This run uses the ASAP7 PDK with modified .lib files. The gates' delay, capacitance and power values were changed, so the results differ from those of the original ASAP7. The other PDK files (.lef, .gds, wire RC) are unchanged.

**src/rtl/decoder_2to4_seq_if.sv**
```systemverilog
// Request/response bundle for the handshaked binary-to-one-hot decoder.
// The requester uses the master modport and the decoder uses the slave modport.
interface decoder_2to4_seq_if #(
  parameter int N = 2
);
  localparam int W = 1 << N;

  logic [N-1:0] A;
  logic         E;
  logic         valid;
  logic         ready;
  logic [W-1:0] O;
  logic         busy;
  logic         done;

  modport master (
    output A, E, valid,
    input  ready, O, busy, done
  );

  modport slave (
    input  A, E, valid,
    output ready, O, busy, done
  );
endinterface

```
**src/rtl/decoder_2to4_seq.sv**
```systemverilog
// Registered binary-to-one-hot decoder. It holds one line high for HOLD cycles
// after each enabled request and then pulses done for one cycle.
module decoder_2to4_seq #(
  parameter int N    = 2,
  parameter int HOLD = 4
) (
  input  logic              clk,
  input  logic              rst,
  decoder_2to4_seq_if.slave bus
);
  localparam int         W       = 1 << N;
  localparam logic [7:0] HOLD_M1 = 8'(HOLD - 1);

  typedef enum logic {
    IDLE  = 1'b0,
    DRIVE = 1'b1
  } state_t;

  state_t       state_q;
  logic [7:0]   cnt_q;
  logic [W-1:0] o_q;
  logic         busy_q;
  logic         done_q;
  logic [W-1:0] onehot_d;

  always_comb begin
    onehot_d        = '0;
    onehot_d[bus.A] = 1'b1;
  end

  // The counter starts at HOLD-1 and stops at zero, so it never wraps.
  // The last DRIVE cycle is the one in which the counter reads zero.
  always_ff @(posedge clk) begin
    if (rst) begin
      state_q <= IDLE;
      cnt_q   <= '0;
      o_q     <= '0;
      busy_q  <= 1'b0;
      done_q  <= 1'b0;
    end else begin
      case (state_q)
        IDLE: begin
          o_q    <= '0;
          busy_q <= 1'b0;
          done_q <= 1'b0;
          if (bus.valid) begin
            if (bus.E) begin
              o_q     <= onehot_d;
              busy_q  <= 1'b1;
              cnt_q   <= HOLD_M1;
              state_q <= DRIVE;
            end else begin
              done_q <= 1'b1;
            end
          end
        end
        DRIVE: begin
          if (cnt_q == 8'd0) begin
            o_q     <= '0;
            busy_q  <= 1'b0;
            done_q  <= 1'b1;
            state_q <= IDLE;
          end else begin
            cnt_q <= cnt_q - 8'd1;
          end
        end
        default: begin
          o_q     <= '0;
          busy_q  <= 1'b0;
          done_q  <= 1'b0;
          cnt_q   <= '0;
          state_q <= IDLE;
        end
      endcase
    end
  end

  assign bus.ready = (state_q == IDLE);
  assign bus.O     = o_q;
  assign bus.busy  = busy_q;
  assign bus.done  = done_q;
endmodule
```
**src/flat_wrapper.sv**
```systemverilog
// flat-port wrapper written by rule: the top's interface ports become plain ports
module decoder_2to4_seq_flat 
#(
  parameter int N    = 2,
  parameter int HOLD = 4
)
  (clk, rst, bus_A, bus_E, bus_valid, bus_ready, bus_O, bus_busy, bus_done);
  decoder_2to4_seq_if #(.N(N)) bus_i ();
  input  logic clk;
  input  logic rst;
  input wire logic [$bits(bus_i.A)-1:0] bus_A;
  input wire logic [$bits(bus_i.E)-1:0] bus_E;
  input wire logic [$bits(bus_i.valid)-1:0] bus_valid;
  output wire logic [$bits(bus_i.ready)-1:0] bus_ready;
  output wire logic [$bits(bus_i.O)-1:0] bus_O;
  output wire logic [$bits(bus_i.busy)-1:0] bus_busy;
  output wire logic [$bits(bus_i.done)-1:0] bus_done;
  assign bus_i.A = bus_A;
  assign bus_i.E = bus_E;
  assign bus_i.valid = bus_valid;
  assign bus_ready = bus_i.ready;
  assign bus_O = bus_i.O;
  assign bus_busy = bus_i.busy;
  assign bus_done = bus_i.done;
  decoder_2to4_seq #(.N(N), .HOLD(HOLD)) u_core (.clk(clk), .rst(rst), .bus(bus_i));
endmodule
```
**config.mk**
```make
export PLATFORM = asap7
export DESIGN_NAME = decoder_2to4_seq_flat
export DESIGN_NICKNAME = d
export VERILOG_FILES = /design/src/rtl/decoder_2to4_seq_if.sv /design/src/rtl/decoder_2to4_seq.sv /design/src/flat_wrapper.sv
export SDC_FILE = /design/constraint.sdc
export NUM_CORES = 1
export LEC_CHECK = 0
export ABC_CLOCK_PERIOD_IN_PS = 350
export BUFFER_PORTS_ARGS = -buffer_cell BUFx3_ASAP7_75t_R
export CAP_MARGIN = 20
export CORE_ASPECT_RATIO = 0.7
export CORE_MARGIN = 3
export CORE_UTILIZATION = 40
export CORNER = TC
export CTS_BUF_LIST = BUFx2_ASAP7_75t_R
export DETAILED_ROUTE_END_ITERATION = 10
export GPL_TIMING_DRIVEN = 0
export PLACE_DENSITY = 0.64
export SLEW_MARGIN = 20
export SYNTH_ARGS = -nofsm -noshare
export SYNTH_HDL_FRONTEND = slang
export SYNTH_SLANG_ARGS = --single-unit
export TC_NLDM_LIB_FILES = /design/modified/asap7sc7p5t_AO_RVT_TT_nldm_211120.lib /design/modified/asap7sc7p5t_INVBUF_RVT_TT_nldm_220122.lib /design/modified/asap7sc7p5t_OA_RVT_TT_nldm_211120.lib /design/modified/asap7sc7p5t_SIMPLE_RVT_TT_nldm_211120.lib /design/modified/asap7sc7p5t_SEQ_RVT_TT_nldm_220123.lib
```
**constraint.sdc**
```tcl
# times in ps, capacitances in fF
create_clock -name clk -period 350 [get_ports clk]
set_clock_uncertainty 10 [all_clocks]
set_input_delay 52.5 -clock clk [delete_from_list [all_inputs] [get_ports clk]]
set_output_delay 52.5 -clock clk [all_outputs]
set_load 5 [all_outputs]
```
**asap7_excerpts/config.mk**
```make
# Some lines of asap7/config.mk
# The design's config.mk overrides what is set with ?=.
export DONT_USE_CELLS          = *x1p*_ASAP7* *xp*_ASAP7*
export DONT_USE_CELLS          += SDF* ICG*
export MIN_ROUTING_LAYER       ?= M2
export MIN_CLK_ROUTING_LAYER   ?= M4
export MAX_ROUTING_LAYER       ?= M7
```
**asap7_excerpts/tech.lef**
```lef
# Some lines of asap7/lef/asap7_tech_1x_201209.lef
LAYER M1
  TYPE ROUTING ;
  DIRECTION VERTICAL ;
  PITCH 0.036 ;
  WIDTH 0.018 ;
END M1
LAYER M2
  TYPE ROUTING ;
  DIRECTION HORIZONTAL ;
  WIDTH 0.018 ;
  PITCH 0.045 0.036 ;
END M2
LAYER M3
  TYPE ROUTING ;
  DIRECTION VERTICAL ;
  PITCH 0.036 ;
  WIDTH 0.018 ;
END M3
LAYER M4
  TYPE ROUTING ;
  DIRECTION HORIZONTAL ;
  PITCH 0.048 ;
  WIDTH 0.024 ;
END M4
LAYER M5
  TYPE ROUTING ;
  DIRECTION VERTICAL ;
  PITCH 0.048 ;
  WIDTH 0.024 ;
END M5
LAYER M6
  TYPE ROUTING ;
  DIRECTION HORIZONTAL ;
  PITCH 0.064 ;
  WIDTH 0.032 ;
END M6
LAYER M7
  TYPE ROUTING ;
  DIRECTION VERTICAL ;
  PITCH 0.064 ;
  WIDTH 0.032 ;
  TYPE ROUTING ;
  DIRECTION VERTICAL ;
END M7
# Some lines of asap7/lef/asap7sc7p5t_28_R_1x_220121a.lef
SITE asap7sc7p5t
  CLASS CORE ;
  SIZE 0.054 BY 0.270 ;
END asap7sc7p5t
```
**asap7_excerpts/setRC.tcl**
```tcl
# Some lines of asap7/setRC.tcl
# kohm/um and fF/um, for estimates until the routed wires are extracted.
set_layer_rc -layer M2 -resistance 4.62311E-02 -capacitance 1.84542E-01
set_layer_rc -layer M3 -resistance 3.63251E-02 -capacitance 1.53955E-01
set_layer_rc -layer M4 -resistance 2.03083E-02 -capacitance 1.89434E-01
set_layer_rc -layer M5 -resistance 1.93005E-02 -capacitance 1.71593E-01
set_layer_rc -layer M6 -resistance 1.18619E-02 -capacitance 1.76146E-01
set_layer_rc -layer M7 -resistance 1.25311E-02 -capacitance 1.47030E-01
set_wire_rc -signal -resistance 3.23151E-02 -capacitance 1.73323E-01
set_wire_rc -clock -resistance 5.13971E-02 -capacitance 1.44549E-01
```
**asap7_excerpts/modified/cells.lib**
```liberty
/* modified .lib (not the original values) */
/* An excerpt, not the whole library; the values are the modified ones that the flow read. Cells:
   for some kinds of gate, the type with the most total area after synthesis of run 1. Some cells of
   the worst setup path after layout of run 1 are included. Delay tables are given for some arcs of
   that path, cut to the rows and columns near its slews and loads. Further tables are examples,
   with their first few index points only. Units and nominal conditions, the same in each file, are
   given once. Other cells, attributes and tables are omitted. */
/* /design/modified/asap7sc7p5t_AO_RVT_TT_nldm_211120.lib (modified) */
library (asap7sc7p5t_AO_RVT_TT_nldm_211120) {
  delay_model : table_lookup;
  capacitive_load_unit (1,ff);
  leakage_power_unit : "1pW";
  time_unit : "1ps";
  voltage_unit : "1V";
  input_threshold_pct_fall : 50;
  input_threshold_pct_rise : 50;
  nom_voltage : 0.7;
  output_threshold_pct_fall : 50;
  output_threshold_pct_rise : 50;
  slew_lower_threshold_pct_fall : 10;
  slew_lower_threshold_pct_rise : 10;
  slew_upper_threshold_pct_fall : 90;
  slew_upper_threshold_pct_rise : 90;
  lu_table_template (delay_template_7x7_x1) {
    variable_1 : input_net_transition;
    variable_2 : total_output_net_capacitance;
  }
  power_lut_template (power_template_7x7_x1) {
    variable_1 : input_transition_time;
    variable_2 : total_output_net_capacitance;
  }
  cell (AOI211x1_ASAP7_75t_R) {
    area : 0.17496;
    leakage_power () {
      value : 100.653;
    }
    pin (Y) {
      direction : output;
      function : "(!A1 * !B * !C) + (!A2 * !B * !C)";
      internal_power () {
        related_pin : "C";
        when : "(!A1 * !A2 * !B)";
        rise_power (power_template_7x7_x1) {
          index_1 ("5, 10");
          index_2 ("0.72, 1.44");
          values ( \
            "0.126596, 0.128258", \
            "0.1235, 0.125103" \
          );
        }
      }
    }
    pin (A1) {
      direction : input;
      capacitance : 0.673509;
      rise_capacitance : 0.666956;
      fall_capacitance : 0.673509;
    }
    pin (A2) {
      direction : input;
      capacitance : 0.742148;
      rise_capacitance : 0.729205;
      fall_capacitance : 0.742148;
    }
    pin (B) {
      direction : input;
      capacitance : 0.722151;
      rise_capacitance : 0.71091;
      fall_capacitance : 0.722151;
    }
    pin (C) {
      direction : input;
      capacitance : 0.790636;
      rise_capacitance : 0.790636;
      fall_capacitance : 0.790078;
    }
  }
  cell (AOI21x1_ASAP7_75t_R) {
    area : 0.11664;
    pin (Y) {
      direction : output;
      function : "(!A1 * !B) + (!A2 * !B)";
      timing () {
        related_pin : "A1";
        timing_sense : negative_unate;
        timing_type : combinational;
        cell_fall (delay_template_7x7_x1) {
          index_1 ("20, 40");
          index_2 ("2.88, 5.76");
          values ( \
            "31.5218, 44.8797", \
            "41.0925, 56.1359" \
          );
        }
      }
    }
    pin (A1) {
      direction : input;
      capacitance : 0.912266;
      rise_capacitance : 0.901041;
      fall_capacitance : 0.912266;
    }
    pin (A2) {
      direction : input;
      capacitance : 0.789897;
      rise_capacitance : 0.789897;
      fall_capacitance : 0.789221;
    }
    pin (B) {
      direction : input;
      capacitance : 0.930183;
      rise_capacitance : 0.930183;
      fall_capacitance : 0.928568;
    }
  }
}
/* /design/modified/asap7sc7p5t_INVBUF_RVT_TT_nldm_220122.lib (modified) */
library (asap7sc7p5t_INVBUF_RVT_TT_nldm_211120) {
  lu_table_template (delay_template_7x7_x1) {
    variable_1 : input_net_transition;
    variable_2 : total_output_net_capacitance;
  }
  cell (BUFx6f_ASAP7_75t_R) {
    area : 0.1458;
    leakage_power () {
      value : 433.828;
    }
    pin (Y) {
      direction : output;
      function : "A";
      timing () {
        related_pin : "A";
        timing_sense : positive_unate;
        timing_type : combinational;
        cell_rise (delay_template_7x7_x1) {
          index_1 ("10, 20, 40, 80");
          index_2 ("2.88, 5.76, 11.52");
          values ( \
            "29.8842, 34.2822, 42.0329", \
            "35.9004, 40.2806, 47.999", \
            "44.9727, 49.4871, 57.2903", \
            "57.3433, 62.0695, 70.0085" \
          );
        }
        cell_fall (delay_template_7x7_x1) {
          index_1 ("10, 20, 40");
          index_2 ("2.88, 5.76, 11.52");
          values ( \
            "32.1882, 36.2839, 43.1406", \
            "38.6939, 42.7316, 49.589", \
            "49.6381, 53.8762, 60.9718" \
          );
        }
      }
    }
    pin (A) {
      direction : input;
      capacitance : 1.15476;
      rise_capacitance : 1.15362;
      fall_capacitance : 1.15476;
    }
  }
  cell (INVx1_ASAP7_75t_R) {
    area : 0.04374;
    leakage_power () {
      value : 76.2266;
    }
    pin (Y) {
      direction : output;
      function : "!A";
      timing () {
        related_pin : "A";
        timing_sense : negative_unate;
        timing_type : combinational;
        cell_rise (delay_template_7x7_x1) {
          index_1 ("5, 10, 20");
          index_2 ("0.72, 1.44, 2.88");
          values ( \
            "11.2587, 16.0412, 25.3881", \
            "14.18, 18.9339, 28.22", \
            "18.8969, 24.8878, 34.4983" \
          );
        }
      }
    }
    pin (A) {
      direction : input;
      capacitance : 0.483544;
      rise_capacitance : 0.483544;
      fall_capacitance : 0.483325;
    }
  }
}
/* /design/modified/asap7sc7p5t_OA_RVT_TT_nldm_211120.lib (modified) */
library (asap7sc7p5t_OA_RVT_TT_nldm_211120) {
  lu_table_template (delay_template_7x7_x1) {
    variable_1 : input_net_transition;
    variable_2 : total_output_net_capacitance;
  }
  power_lut_template (power_template_7x7_x1) {
    variable_1 : input_transition_time;
    variable_2 : total_output_net_capacitance;
  }
  cell (OA211x2_ASAP7_75t_R) {
    area : 0.11664;
    pin (Y) {
      direction : output;
      function : "(A1 * B * C) + (A2 * B * C)";
      timing () {
        related_pin : "A2";
        timing_sense : positive_unate;
        timing_type : combinational;
        cell_fall (delay_template_7x7_x1) {
          index_1 ("40, 80");
          index_2 ("1.44, 2.88");
          values ( \
            "54.7657, 59.8034", \
            "68.7494, 74.0452" \
          );
        }
      }
    }
    pin (A1) {
      direction : input;
      capacitance : 0.419759;
      rise_capacitance : 0.415486;
      fall_capacitance : 0.419759;
    }
    pin (A2) {
      direction : input;
      capacitance : 0.444541;
      rise_capacitance : 0.44432;
      fall_capacitance : 0.444541;
    }
    pin (B) {
      direction : input;
      capacitance : 0.338678;
      rise_capacitance : 0.338678;
      fall_capacitance : 0.333292;
    }
    pin (C) {
      direction : input;
      capacitance : 0.34783;
      rise_capacitance : 0.34783;
      fall_capacitance : 0.340436;
    }
  }
  cell (OA31x2_ASAP7_75t_R) {
    area : 0.2187;
    leakage_power () {
      value : 244.636;
    }
    pin (Y) {
      direction : output;
      function : "(A1 * B1) + (A2 * B1) + (A3 * B1)";
      internal_power () {
        related_pin : "B1";
        when : "(!A1 * !A2 * A3)";
        rise_power (power_template_7x7_x1) {
          index_1 ("5, 10, 20");
          index_2 ("1.44, 2.88, 5.76");
          values ( \
            "0.142699, 0.148026, 0.154756", \
            "0.140699, 0.146168, 0.15285", \
            "0.137061, 0.141579, 0.147609" \
          );
        }
      }
    }
    pin (A1) {
      direction : input;
      capacitance : 0.75831;
      rise_capacitance : 0.744384;
      fall_capacitance : 0.75831;
    }
    pin (A2) {
      direction : input;
      capacitance : 0.762233;
      rise_capacitance : 0.749702;
      fall_capacitance : 0.762233;
    }
    pin (A3) {
      direction : input;
      capacitance : 0.91473;
      rise_capacitance : 0.91473;
      fall_capacitance : 0.913466;
    }
    pin (B1) {
      direction : input;
      capacitance : 0.431548;
      rise_capacitance : 0.431548;
      fall_capacitance : 0.424882;
    }
  }
}
/* /design/modified/asap7sc7p5t_SIMPLE_RVT_TT_nldm_211120.lib (modified) */
library (asap7sc7p5t_SIMPLE_RVT_TT_nldm_211120) {
  lu_table_template (delay_template_7x7_x1) {
    variable_1 : input_net_transition;
    variable_2 : total_output_net_capacitance;
  }
  cell (AND3x1_ASAP7_75t_R) {
    area : 0.08748;
    leakage_power () {
      value : 127.965;
    }
    pin (Y) {
      direction : output;
      function : "(A * B * C)";
    }
    pin (A) {
      direction : input;
      capacitance : 0.607448;
      rise_capacitance : 0.606775;
      fall_capacitance : 0.607448;
    }
    pin (B) {
      direction : input;
      capacitance : 0.569605;
      rise_capacitance : 0.569605;
      fall_capacitance : 0.557334;
    }
    pin (C) {
      direction : input;
      capacitance : 0.568859;
      rise_capacitance : 0.568859;
      fall_capacitance : 0.555455;
    }
  }
  cell (AND4x1_ASAP7_75t_R) {
    area : 0.10206;
    pin (Y) {
      direction : output;
      function : "(A * B * C * D)";
      timing () {
        related_pin : "C";
        timing_sense : positive_unate;
        timing_type : combinational;
        cell_rise (delay_template_7x7_x1) {
          index_1 ("20, 40, 80");
          index_2 ("0.72, 1.44");
          values ( \
            "35.1702, 39.7315", \
            "38.8465, 43.4506", \
            "44.4591, 49.1887" \
          );
        }
      }
    }
    pin (A) {
      direction : input;
      capacitance : 0.612459;
      rise_capacitance : 0.611267;
      fall_capacitance : 0.612459;
    }
    pin (B) {
      direction : input;
      capacitance : 0.569097;
      rise_capacitance : 0.569097;
      fall_capacitance : 0.557404;
    }
    pin (C) {
      direction : input;
      capacitance : 0.565783;
      rise_capacitance : 0.565783;
      fall_capacitance : 0.552173;
    }
    pin (D) {
      direction : input;
      capacitance : 0.584812;
      rise_capacitance : 0.584812;
      fall_capacitance : 0.571446;
    }
  }
  cell (NAND2x1_ASAP7_75t_R) {
    area : 0.08748;
    leakage_power () {
      value : 130.467;
    }
    pin (Y) {
      direction : output;
      function : "(!A) + (!B)";
      timing () {
        related_pin : "A";
        timing_sense : negative_unate;
        timing_type : combinational;
        cell_rise (delay_template_7x7_x1) {
          index_1 ("5, 10");
          index_2 ("0.72, 1.44, 2.88");
          values ( \
            "13.6978, 17.6105, 25.2421", \
            "15.9621, 20.0033, 27.6094" \
          );
        }
      }
    }
    pin (A) {
      direction : input;
      capacitance : 1.00008;
      rise_capacitance : 1.00008;
      fall_capacitance : 0.963511;
    }
    pin (B) {
      direction : input;
      capacitance : 1.00023;
      rise_capacitance : 0.998731;
      fall_capacitance : 1.00023;
    }
  }
  cell (NOR2x1_ASAP7_75t_R) {
    area : 0.08748;
    leakage_power () {
      value : 129.659;
    }
    pin (Y) {
      direction : output;
      function : "(!A * !B)";
      timing () {
        related_pin : "A";
        timing_sense : negative_unate;
        timing_type : combinational;
        cell_rise (delay_template_7x7_x1) {
          index_1 ("5, 10");
          index_2 ("0.72, 1.44");
          values ( \
            "11.965, 15.582", \
            "13.9035, 17.549" \
          );
        }
      }
    }
    pin (A) {
      direction : input;
      capacitance : 1.1015;
      rise_capacitance : 1.06012;
      fall_capacitance : 1.1015;
    }
    pin (B) {
      direction : input;
      capacitance : 1.1189;
      rise_capacitance : 1.1189;
      fall_capacitance : 1.11618;
    }
  }
  cell (OR3x1_ASAP7_75t_R) {
    area : 0.08748;
    leakage_power () {
      value : 180.779;
    }
    pin (Y) {
      direction : output;
      function : "(A) + (B) + (C)";
      timing () {
        related_pin : "A";
        timing_sense : positive_unate;
        timing_type : combinational;
        cell_rise (delay_template_7x7_x1) {
          index_1 ("5, 10, 20");
          index_2 ("0.72, 1.44, 2.88");
          values ( \
            "26.8755, 33.0573, 44.805", \
            "30.2604, 36.4305, 48.1968", \
            "36.0679, 42.2529, 54.0322" \
          );
        }
      }
    }
    pin (A) {
      direction : input;
      capacitance : 0.550103;
      rise_capacitance : 0.550103;
      fall_capacitance : 0.548153;
    }
    pin (B) {
      direction : input;
      capacitance : 0.514348;
      rise_capacitance : 0.503821;
      fall_capacitance : 0.514348;
    }
    pin (C) {
      direction : input;
      capacitance : 0.514614;
      rise_capacitance : 0.503105;
      fall_capacitance : 0.514614;
    }
  }
  cell (XNOR2x2_ASAP7_75t_R) {
    area : 0.16038;
    leakage_power () {
      value : 302.767;
    }
    pin (Y) {
      direction : output;
      function : "(A * B) + (!A * !B)";
      timing () {
        related_pin : "A";
        timing_sense : positive_unate;
        timing_type : combinational;
        when : "B";
        cell_rise (delay_template_7x7_x1) {
          index_1 ("5, 10");
          index_2 ("1.44, 2.88, 5.76");
          values ( \
            "30.6114, 35.7775, 44.6494", \
            "32.2254, 37.3909, 46.2645" \
          );
        }
      }
    }
    pin (A) {
      direction : input;
      capacitance : 0.904569;
      rise_capacitance : 0.900605;
      fall_capacitance : 0.904569;
    }
    pin (B) {
      direction : input;
      capacitance : 0.874524;
      rise_capacitance : 0.874524;
      fall_capacitance : 0.777266;
    }
  }
}
/* /design/modified/asap7sc7p5t_SEQ_RVT_TT_nldm_220123.lib (modified) */
library (asap7sc7p5t_SEQ_RVT_TT_nldm_220123) {
  lu_table_template (delay_template_7x7) {
    variable_1 : input_net_transition;
    variable_2 : total_output_net_capacitance;
  }
  power_lut_template (passive_power_template_7x1) {
    variable_1 : input_transition_time;
  }
  cell (DFFHQNx1_ASAP7_75t_R) {
    area : 0.2916;
    leakage_power () {
      value : 356.092;
    }
    pin (QN) {
      direction : output;
      function : "IQN";
      timing () {
        related_pin : "CLK";
        timing_sense : non_unate;
        timing_type : rising_edge;
        cell_rise (delay_template_7x7) {
          index_1 ("20, 40, 80");
          index_2 ("2.88, 5.76");
          values ( \
            "71.8021, 86.5728", \
            "77.8058, 92.5717", \
            "86.0563, 100.827" \
          );
        }
      }
    }
    pin (CLK) {
      direction : input;
      capacitance : 0.389284;
      rise_capacitance : 0.389063;
      fall_capacitance : 0.389284;
      internal_power () {
        when : "(!D * !QN)";
        fall_power (passive_power_template_7x1) {
          index_1 ("5, 10");
          values ( \
            "0.487761, 0.484844" \
          );
        }
      }
    }
    pin (D) {
      direction : input;
      capacitance : 0.458234;
      rise_capacitance : 0.458234;
      fall_capacitance : 0.455679;
    }
    ff (IQN,IQNN) {
      clocked_on : "CLK";
      next_state : "!D";
    }
  }
}
```
The following results are with the modified .lib, not the original.
Use of the excerpt's cells after synthesis of run 1
{"cell": "DFFHQNx1", "count": 15, "area_um2": 4.374}
{"cell": "AOI211x1", "count": 8, "area_um2": 1.400}
{"cell": "OA31x2", "count": 4, "area_um2": 0.875}
{"cell": "INVx1", "count": 17, "area_um2": 0.744}
{"cell": "AND3x1", "count": 8, "area_um2": 0.700}
{"cell": "BUFx6f", "count": 3, "area_um2": 0.437}
{"cell": "AND4x1", "count": 4, "area_um2": 0.408}
{"cell": "NAND2x1", "count": 3, "area_um2": 0.262}
{"cell": "OR3x1", "count": 3, "area_um2": 0.262}
{"cell": "AOI21x1", "count": 2, "area_um2": 0.233}
{"cell": "OA211x2", "count": 2, "area_um2": 0.233}
{"cell": "XNOR2x2", "count": 1, "area_um2": 0.160}
{"cell": "NOR2x1", "count": 1, "area_um2": 0.087}
{"cell": "types not in the excerpt (11)", "count": 26, "area_um2": 3.003}
{"cell": "total", "count": 97, "area_um2": 13.180}

Worst setup path after layout of run 1, arc by arc
Extracted parasitics: loads include the wires, and delays are computed at the effective capacitance, not at the whole load.
{"block": "layout_launch", "path_type": "register to register", "launch_clock_arrival_ps": 81.0}
{"cell": "DFFHQNx1", "arc": "CLK to QN", "edges": "rise to rise", "input_wire_delay_ps": 0.0, "input_slew_ps": 44.0, "output_load_fF": 4.22, "arc_delay_ps": 85.3}
{"cell": "AND4x1", "arc": "C to Y", "edges": "rise to rise", "input_wire_delay_ps": 0.4, "input_slew_ps": 55.2, "output_load_fF": 1.25, "arc_delay_ps": 44.4}
{"cell": "BUFx6f", "arc": "A to Y", "edges": "rise to rise", "input_wire_delay_ps": 0.1, "input_slew_ps": 21.9, "output_load_fF": 7.66, "arc_delay_ps": 43.3}
{"cell": "AOI21x1", "arc": "A1 to Y", "edges": "rise to fall", "input_wire_delay_ps": 0.9, "input_slew_ps": 29.5, "output_load_fF": 4.22, "arc_delay_ps": 42.4}
{"cell": "OA211x2", "arc": "A2 to Y", "edges": "fall to fall", "input_wire_delay_ps": 0.5, "input_slew_ps": 58.3, "output_load_fF": 1.41, "arc_delay_ps": 61.0}
{"cell": "BUFx6f", "arc": "A to Y", "edges": "fall to fall", "input_wire_delay_ps": 0.2, "input_slew_ps": 19.6, "output_load_fF": 0.50, "arc_delay_ps": 35.1}
{"block": "layout_capture", "arrival_ps": 394.5, "required_ps": 425.1, "setup_slack_ps": 30.6}

The following results are with the modified .lib, not the original.
==> results of run 1 <==
stage by stage:
| stage | hold WS [ps] | power [W] | std cells | area, sq um | setup slack (ps) |
|---|---|---|---|---|---|
| after floorplan | 40.6 | 0.0000690 | 97 | 13.2 | 7.75 |
| after global placement | 62.9 | 0.0000745 | 141 | 15.2 | 26.5 |
| after detailed placement | 63.9 | 0.0000746 | 141 | 15.2 | 25.7 |
| after CTS | 7.90 | 0.0000950 | 146 | 15.5 | 33.0 |
| after global routing | 5.55 | 0.0000982 | 146 | 15.5 | 21.3 |
| final | 10.9 | 0.0000942 | 146 | 15.5 | 30.6 |
worst max-delay path, stage by stage, from the launching register on:
cell	delay (ps)
DFFHQNx1	85
AND4x1	44
BUFx6f	43
AOI21x1	42
OA211x2	61
BUFx6f	35
final timing paths:
path	startpoint	endpoint	slack (ps)
setup reg to reg	u_core.cnt_q[4]	u_core.bus.busy	31
hold reg to reg	u_core.bus.done	u_core.bus.done	62
hold / removal	bus_A[0]	u_core.bus.O[1]	11
setup / recovery	u_core.cnt_q[4]	u_core.bus.busy	31
layout make-up:
class | instances | area, sq um | share of cell area (%)
clock inverters | 1 | 0.0437 | 0.282
multi-input cells | 57 | 7.04 | 45.4
plain buffers | 8 | 1.02 | 6.59
repair buffers | 13 | 1.12 | 7.24
flip-flops and latches | 15 | 4.37 | 28.2
well taps | 32 | 0.933 | 6.02
inverters | 17 | 0.744 | 4.80
clock buffers | 3 | 0.219 | 1.41
power groups by stage:
| stage | combinational, W | sequential, W | clock [W] |
|---|---|---|---|
| floorplan | 0.0000193 | 0.0000497 | 0 |
| global placement | 0.0000249 | 0.0000496 | 0 |
| CTS | 0.0000253 | 0.0000476 | 0.0000222 |
| global route | 0.0000265 | 0.0000479 | 0.0000239 |
| detailed placement | 0.0000250 | 0.0000496 | 0 |
| finish | 0.0000253 | 0.0000476 | 0.0000213 |
registers in the layout, summed over array words and instances (netlist names):
signal / count
u_core.bus.done: 1
u_core.cnt_q: 8
u_core.bus.busy: 1
u_core.bus.O: 4
u_core.state_q: 1
per-layer routing:
| metal | part of all wire [%] | global-route usage (%) | up-vias |
|---|---|---|---|
| M7 | 0 | 0 | - |
| M5 | 3.4 | 0.511 | 0 |
| M1 | - | - | 383 |
| M6 | 0 | 0 | 0 |
| M4 | 12 | 2.03 | 10 |
| M2 | 39 | 5.28 | 483 |
| M3 | 44 | 4.24 | 55 |
cells in the final DEF, fill, tap and decap left out, drive strengths merged, types with 2 or more instances in the layout:
master / instances
BUF: 24
OR3: 3
NAND2: 3
OA31: 4
OA211: 2
AND5: 2
DFFHQN: 15
AOI21: 2
AO221: 3
INV: 18
OA21: 8
AND3: 8
AOI211: 8
AND4: 8
cells by family after synthesis:
logic type / share of synthesized area, %
DFF: 33.2
AOI/OAI and AO/OA: 31.2
and+or+nand+nor: 21.0
xor gates and xnor gates: 1.22
buffers and inverters: 13.4
==> reports/summary.md, run 1 <==
## Run status
* result of the run: complete, no violations

## Power
* leakage power of the design: 17.9 nW
* register share of total power: 50.6%
* Worst IR Drop VDD: 1.45 mV
* Switching Share: 34.2%
* Logic pwr share: 26.8%
* Power Density: 6080 nW/um^2
* proportion of power drawn by the clock network: 22.6%
* Sw Pwr: 0.0000322 W
* internal power: 0.0000620 W

## Synthesis
* share of async-settable or async-resettable flops after synthesis: 0%
* average size of a mapped cell: 0.136 sq um
* count of unique library cells instantiated by Yosys: 24
* Yosys top cell area share: 33.2%
* Netlist Area Pre-Place: 13.2 sq um
* dominant cell by count in the synthesized netlist: INVx1
* Synth area leaders: DFFHQNx1 (33%), AOI211x1 (11%), OA31x2 (6.6%)
* synth warn: 1
* leading post-synthesis cells by instance count: INVx1 (17), DFFHQNx1 (15), AND3x1 (8), AOI211x1 (8), OA21x2 (8)
* Synth Net Count: 103
* sequential-to-total area share from yosys stat: 33.2%
* count of mapped cells out of synthesis: 97
* number of storage elements in the synthesis netlist: 15
* Synth area leader: DFFHQNx1
* prevailing post-synth register cell: DFFHQNx1

## Detailed routing
* Detailed Routing Iterations Pass 1: 2
* Remaining DRCs: 0
* M3 routed WL: 118 microns
* via/cell ratio: 6.38
* Antenna Violating Nets Remaining: 0
* routed length on M2: 105 microns
* routed wire length: 266 microns
* WL per Instance: 1.82 microns
* Routed M4 length: 33 microns
* 1st-iter DRT viols: 15
* Vias: 931

## Worst setup path
* data arrival time of the critical path: 395 ps
* crit end category: flop
* cells on worst reg2reg path: 5
* type of the worst setup path: reg -> reg
* maximum fanout along the worst path: 9
* Worst Path Required: 425 ps
* category of the worst setup path launch point: flop

## Worst hold path
* hold path cells: 3
* worst hold path type: in -> reg

## STA
* final clock period utilization by the worst path: 91.3%
* unrepaired setup endpoints after global routing: false
* total setup violations reported at the end of the flow: 0
* final count of hold timing violations: 0
* count of pins over their slew limit: 0
* transition at the pin with the smallest max-transition slack: 114 ps
* Post-Route Setup TNS: 0 ps
* upper clock frequency limit: 3.13 GHz
* slew margin rel.: 64.4%
* time the final worst path needs with I/O delays and setup: 319 ps

## Global routing
* largest net degree at the start of global routing: 11
* Global Route Usage Sum: 2.47%
* global-route wire length before repair: 435 microns
* vias in the first global route: 895
* residual overflow from global routing: 0

## Floorplan
* Die Y: 10.8 microns
* floorplan die width: 12.9 microns
* I/O pin count: 13
* die area: 139 sq um
* # rows: 16
* effective utilization at floorplan: 44.8%
* placeable core area: 29.4 sq um

## Layout
* P&R area growth vs syn: 17.6%
* Final Core Density: 52.7%
* number of filler instances in the final layout: 149
* # nets final: 121
* fraction of final layout cells sized beyond drive strength 1: 38.6%
* Antenna diodes: 0

## Clock network
* total clock buffers created by CTS: 3
* clock tree from TritonCTS: built
* Clock Tree Root: BUFx2
* post-CTS repair timing setup buffer count: 0
* hold_buf cts: 1
* CTS Sinks: 15
* CTS H-Tree Depth: 1
* clock insertion delay at the later pin of the skew report: 81 ps
* register clock-pin slew on the reported worst setup and hold paths: 44 ps
* CTS-repair resized insts: 0
* CTS max path bufs: 2

## Flow run
* maxcap violations: 0

## Placed design
* number of buffers added on ports: 12
* detailed-placement wirelength estimate: 199 microns
* final weighted congestion in routability-driven placement: 0.470

No activity file was read; power rests on OpenSTA's default activity.
==> inputs of run 2 (changes only) <==
Settings changed: REMOVE_ABC_BUFFERS set to 1, SETUP_SLACK_MARGIN set to 30.0.
The following results are with the modified .lib, not the original.
==> run 2 against run 1 <==
Hold slack better by 2.0 ps. Largest cell class unchanged. Power shrank 2.2%. Register-to-register slack gained 15 ps. Design area fell by 3.4%. Count of clock-buffer cells in the layout unchanged. First-iteration DRC count up 110%. Via count down 1.3%. Maximum frequency grew 2.8%. Global-route usage shrank 0.13 points. Flip-flop and latch count unchanged. Non-clock buffer count fell by 3. Worst setup slack better by 8.8 ps. Critical endpoint is now bus_ready.
==> reports/summary.md, run 2 (synthesized netlist as in run 1, its figures left out) <==
## Global routing
* Global Route Usage Sum: 2.34%
* vias in the first global route: 826
* global-route wire length before repair: 410 microns
* largest net degree at the start of global routing: 18
* residual overflow from global routing: 0

## Worst setup path
* ordered cell list for the critical path: BUFx3
* maximum fanout along the worst path: 10
* data arrival time of the critical path: 248 ps
* buffering stage count on the worst path with inverters included: 1
* Worst Path Required: 288 ps
* category of the worst setup path launch point: flop
* family with the most delay on the worst path: flip-flops
* critical-path cell with the highest stage delay: DFFHQNx2
* type of the worst setup path: reg -> out
* largest incremental delay on the critical path: 99 ps
* crit end category: primary output

## Floorplan
* die area: 139 sq um
* floorplan die width: 12.9 microns
* Die Y: 10.8 microns
* # rows: 16
* I/O pin count: 13
* effective utilization at floorplan: 44.8%
* placeable core area: 29.4 sq um

## Layout
* P&R area growth vs syn: 13.6%
* fraction of final layout cells sized beyond drive strength 1: 38.7%
* largest register by flop count: u_core.cnt_q
* Final Core Density: 50.9%
* # nets final: 118
* most used cells in the layout excluding fill and tap cells: INVx1 (17), BUFx3 (16), DFFHQNx1 (14)
* Finished Cell Area: 15.0 sq um
* most common cell after layout, fill and taps aside: INVx1
* max reg flops: 8
* Antenna diodes: 0

## Power
* leakage power of the design: 16.8 nW
* Logic pwr share: 25.1%
* Worst IR Drop VDD: 1.01 mV
* register share of total power: 52.2%
* proportion of power drawn by the clock network: 22.7%
* Sw Pwr: 0.0000313 W
* Switching Share: 34.0%
* internal power: 0.0000608 W
* Power Density: 6150 nW/um^2

## STA
* final count of hold timing violations: 0
* final clock period utilization by the worst path: 88.7%
* upper clock frequency limit: 3.22 GHz
* total setup violations reported at the end of the flow: 0
* count of pins over their slew limit: 0
* unrepaired setup endpoints after global routing: false
* time the final worst path needs with I/O delays and setup: 311 ps
* slew margin rel.: 46.9%
* transition at the pin with the smallest max-transition slack: 170 ps

## Clock network
* Clock Tree Root: BUFx2
* clock tree from TritonCTS: built
* clock insertion delay at the later pin of the skew report: 81 ps
* CTS Sinks: 15
* total clock buffers created by CTS: 3
* CTS H-Tree Depth: 1
* CTS max path bufs: 2
* register clock-pin slew on the reported worst setup and hold paths: 43 ps

## Detailed routing
* Detailed Routing Iterations Pass 1: 3
* Remaining DRCs: 0
* Vias: 919
* via/cell ratio: 6.43
* Antenna Violating Nets Remaining: 0
* WL per Instance: 1.76 microns
* routed wire length: 252 microns
* 1st-iter DRT viols: 32

## Placed design
* post-detailed-placement cell area: 14.1 sq um
* final weighted congestion in routability-driven placement: 0.480
* detailed-placement wirelength estimate: 184 microns
* number of buffers added on ports: 12

## Worst hold path
* worst hold path type: in -> reg

## Run status
* result of the run: complete, no violations

## Flow run
* maxcap violations: 0

run 2: timing repair:
item                       CTS  global route
setup endpoints to repair    7             1
setup buffers                4             1
resized for setup            2             0
hold endpoints to repair     1             0
hold buffers                 1             0
gates cloned                 0             0
pin swaps                    0             0
run 2: worst paths after layout:
| check | startpoint | to | slack, ps | depth (start not counted) |
|---|---|---|---|---|
| max reg2reg | u_core.state_q | u_core.cnt_q[3] | 46 | 4 |
| min | bus_A[0] | u_core.bus.O[1] | 13 | 3 |
| max | u_core.state_q | bus_ready | 39 | 1 |
| min reg2reg | u_core.bus.done | u_core.bus.done | 65 | 1 |
run 2: through the flow:
| step | total power, W | std cells | worst slack, ps | hold slack [ps] | TNS, ps |
|---|---|---|---|---|---|
| floorplan | 0.0000661 | 89 | -42.1 | 40.6 | -113 |
| global placement | 0.0000715 | 133 | -53.1 | 62.8 | -178 |
| detailed placement | 0.0000715 | 133 | -50.7 | 64.2 | -162 |
| CTS | 0.0000923 | 142 | 36.3 | 11.5 | 0 |
| global route | 0.0000954 | 143 | 31.9 | 9.41 | 0 |
| finish | 0.0000922 | 143 | 39.4 | 12.8 | 0 |
run 2: metal layers:
metal  vias to the layer above  GRT usage [%]  routed length [microns]  part of all wire (%)
M1                         377              -                        -                     -
M2                         488           5.25                      110                    44
M3                          43           3.57                       98                    39
M4                          11           1.86                       30                    12
M5                           0          0.872                       13                   5.2
M6                           0              0                        0                     0
M7                           -              0                        0                     0
run 2: layout make-up:
cell class | count | area [sq um]
Tap cell | 32 | 0.933
Sequential cell | 15 | 4.39
Timing Repair Buffer | 18 | 1.59
Multi-Input combinational cell | 57 | 7.04
Clock buffer | 3 | 0.219
Fill cell | 162 | 14.4
Clock inverter | 1 | 0.0437
Inverter | 17 | 0.758
run 2: power groups by stage:
stage	registers (W)	clock network (W)	logic, W
2_1_floorplan	0.0000507	0	0.0000154
3_3_place_gp	0.0000509	0	0.0000206
3_5_place_dp	0.0000509	0	0.0000206
4_1_cts	0.0000482	0.0000213	0.0000228
5_1_grt	0.0000484	0.0000226	0.0000244
6_report	0.0000481	0.0000209	0.0000231
==> inputs of run 3 (changes only) <==
Settings changed: ABC_CLOCK_PERIOD_IN_PS 350 to 370.
Clock period 350 ps to 370 ps, I/O delays scaled along.
The following results are with the modified .lib, not the original.
==> run 3 against run 2 <==
Flip-flop and latch count unchanged. Combinational power down 11%. Hold slack gained 3.2 ps. Worst setup slack gained 3.1 ps. First-iteration DRC count up 31%. Critical path depth unchanged. Non-clock buffer count fell by 4. Largest cell class unchanged. Largest power group unchanged. Highest routed layer unchanged.
==> reports/summary.md, run 3 (synthesized netlist as in run 1, its figures left out) <==
## Run status
* result of the run: complete, no violations

## Floorplan
* I/O pin count: 13
* Die Y: 10.8 microns
* die area: 139 sq um
* floorplan die width: 12.9 microns
* effective utilization at floorplan: 44.8%
* # rows: 16
* placeable core area: 29.4 sq um

## Layout
* number of filler instances in the final layout: 161
* P&R area growth vs syn: 11.0%
* # nets final: 114
* most common cell after layout, fill and taps aside: INVx1
* fraction of final layout cells sized beyond drive strength 1: 36.4%
* most used cells in the layout excluding fill and tap cells: INVx1 (17), DFFHQNx1 (14), BUFx3 (12)
* total area of multi-input combinational cells: 7.04 sq um
* Antenna diodes: 0
* Finished Cell Area: 14.6 sq um
* Final Core Density: 49.8%
* max reg flops: 8
* sequential cell area in the final layout: 4.39 sq um
* largest register by flop count: u_core.cnt_q

## Worst setup path
* cells on worst reg2reg path: 3
* worst reg2reg setup slack: 67 ps
* largest incremental delay on the critical path: 107 ps
* category of the worst setup path launch point: flop
* family with the most delay on the worst path: flip-flops
* ordered cell list for the critical path: BUFx3
* buffering stage count on the worst path with inverters included: 1
* maximum fanout along the worst path: 12
* crit end category: primary output
* data arrival time of the critical path: 262 ps
* launch point of the critical path: u_core.state_q
* Worst Path Required: 305 ps
* type of the worst setup path: reg -> out
* critical-path cell with the highest stage delay: DFFHQNx2
* endpoint of the worst register-to-register path: u_core.bus.busy
* reg-to-reg startpoint: u_core.cnt_q[2]

## Global routing
* largest net degree at the start of global routing: 18
* M3 layer usage reported by global route: 3.75%
* global-route M2 utilization: 5.21%
* GRT M4 Usage: 1.86%
* vias in the first global route: 820
* global-route wire length before repair: 410 microns
* Global Route Usage Sum: 2.34%
* residual overflow from global routing: 0
* most heavily used metal layer in global routing: M2

## Detailed routing
* WL per Instance: 1.81 microns
* Detailed Routing Iterations Pass 1: 3
* Antenna Violating Nets Remaining: 0
* via/cell ratio: 6.67
* Vias: 927
* Remaining DRCs: 0
* routed wire length: 251 microns
* 1st-iter DRT viols: 42

## Power
* Power Density: 5890 nW/um^2
* Worst IR Drop VDD: 0.953 mV
* register share of total power: 53.2%
* proportion of power drawn by the clock network: 22.9%
* leakage power of the design: 16.1 nW
* Sw Pwr: 0.0000294 W
* Switching Share: 34.1%
* Logic pwr share: 23.9%
* internal power: 0.0000568 W

## STA
* upper clock frequency limit: 3.05 GHz
* final clock period utilization by the worst path: 88.5%
* total setup violations reported at the end of the flow: 0
* final count of hold timing violations: 0
* slew margin rel.: 45.6%
* Hold WS: 16.0 ps
* unrepaired setup endpoints after global routing: false
* time the final worst path needs with I/O delays and setup: 328 ps
* transition at the pin with the smallest max-transition slack: 174 ps
* count of pins over their slew limit: 0
* Post-Route Setup TNS: 0 ps
* worst-case setup margin in the final layout: 42.5 ps

## Clock network
* clock tree from TritonCTS: built
* CTS max path bufs: 2
* register clock-pin slew on the reported worst setup and hold paths: 43 ps
* CTS H-Tree Depth: 1
* total clock buffers created by CTS: 3
* Clock Tree Root: BUFx2
* clock insertion delay at the later pin of the skew report: 81 ps
* CTS Sinks: 15

## Placed design
* detailed-placement wirelength estimate: 184 microns
* worst slack at placement: -30.7 ps
* post-detailed-placement cell area: 14.1 sq um
* final weighted congestion in routability-driven placement: 0.480
* number of buffers added on ports: 12

## Worst hold path
* launch point of the worst hold path: bus_A[0]
* worst hold path type: in -> reg
* end point of the most critical hold path: u_core.bus.O[1]
* hold path cells: 3

## Flow run
* maxcap violations: 0

-- run 3: changes by cell type in the layout (fill, tap and decap cells not counted), sizes merged --
| cell | delta |
|---|---|
| BUF | -4 |
-- run 3: area by class of cell --
cell class | instances | share of cell area, %
clock buffers | 3 | 1.50
clock inverters | 1 | 0.299
inverters | 17 | 5.18
multi-input cells | 57 | 48.2
flip-flops and latches | 15 | 30.0
well taps | 32 | 6.38
repair buffers | 14 | 8.47
-- run 3: per-layer routing --
metal	up-vias	wire, microns	share of wire [%]
M1	369	-	-
M2	500	105	42
M3	47	101	40
M4	11	35	14
M5	0	9	3.6
M6	0	0	0
M7	-	0	0
-- run 3: worst max-delay path by stage --
| stage | end | slack [ps] | cells past startpoint |
|---|---|---|---|
| floorplan | u_core.cnt_q[7] | -22 | 3 |
| global placement | u_core.cnt_q[7] | -33 | 3 |
| detailed placement | u_core.cnt_q[7] | -31 | 3 |
| CTS | bus_ready | 40 | 1 |
| global route | bus_ready | 34 | 1 |
| finish | bus_ready | 42 | 1 |
-- run 3: stage by stage --
step	cells	power, W
2_1_floorplan	89	0.0000625
3_3_place_gp	133	0.0000676
3_5_place_dp	133	0.0000676
4_1_cts	139	0.0000866
5_1_grt	139	0.0000893
6_report	139	0.0000862
-- run 3: timing repair --
item | in CTS | in global routing
gates resized for setup | 2 | 0
setup endpoints to repair | 7 | 0
setup buffers | 1 | 0
hold endpoints to repair | 1 | 0
hold buffers | 1 | 0
-- run 3: power by group through the flow --
stage | sequential, W | clock, W | combinational [W]
final | 0.0000458 | 0.0000198 | 0.0000206
after global routing | 0.0000461 | 0.0000214 | 0.0000218
after CTS | 0.0000458 | 0.0000202 | 0.0000206
after detailed placement | 0.0000481 | 0 | 0.0000195
after global placement | 0.0000481 | 0 | 0.0000195
after floorplan | 0.0000480 | 0 | 0.0000146
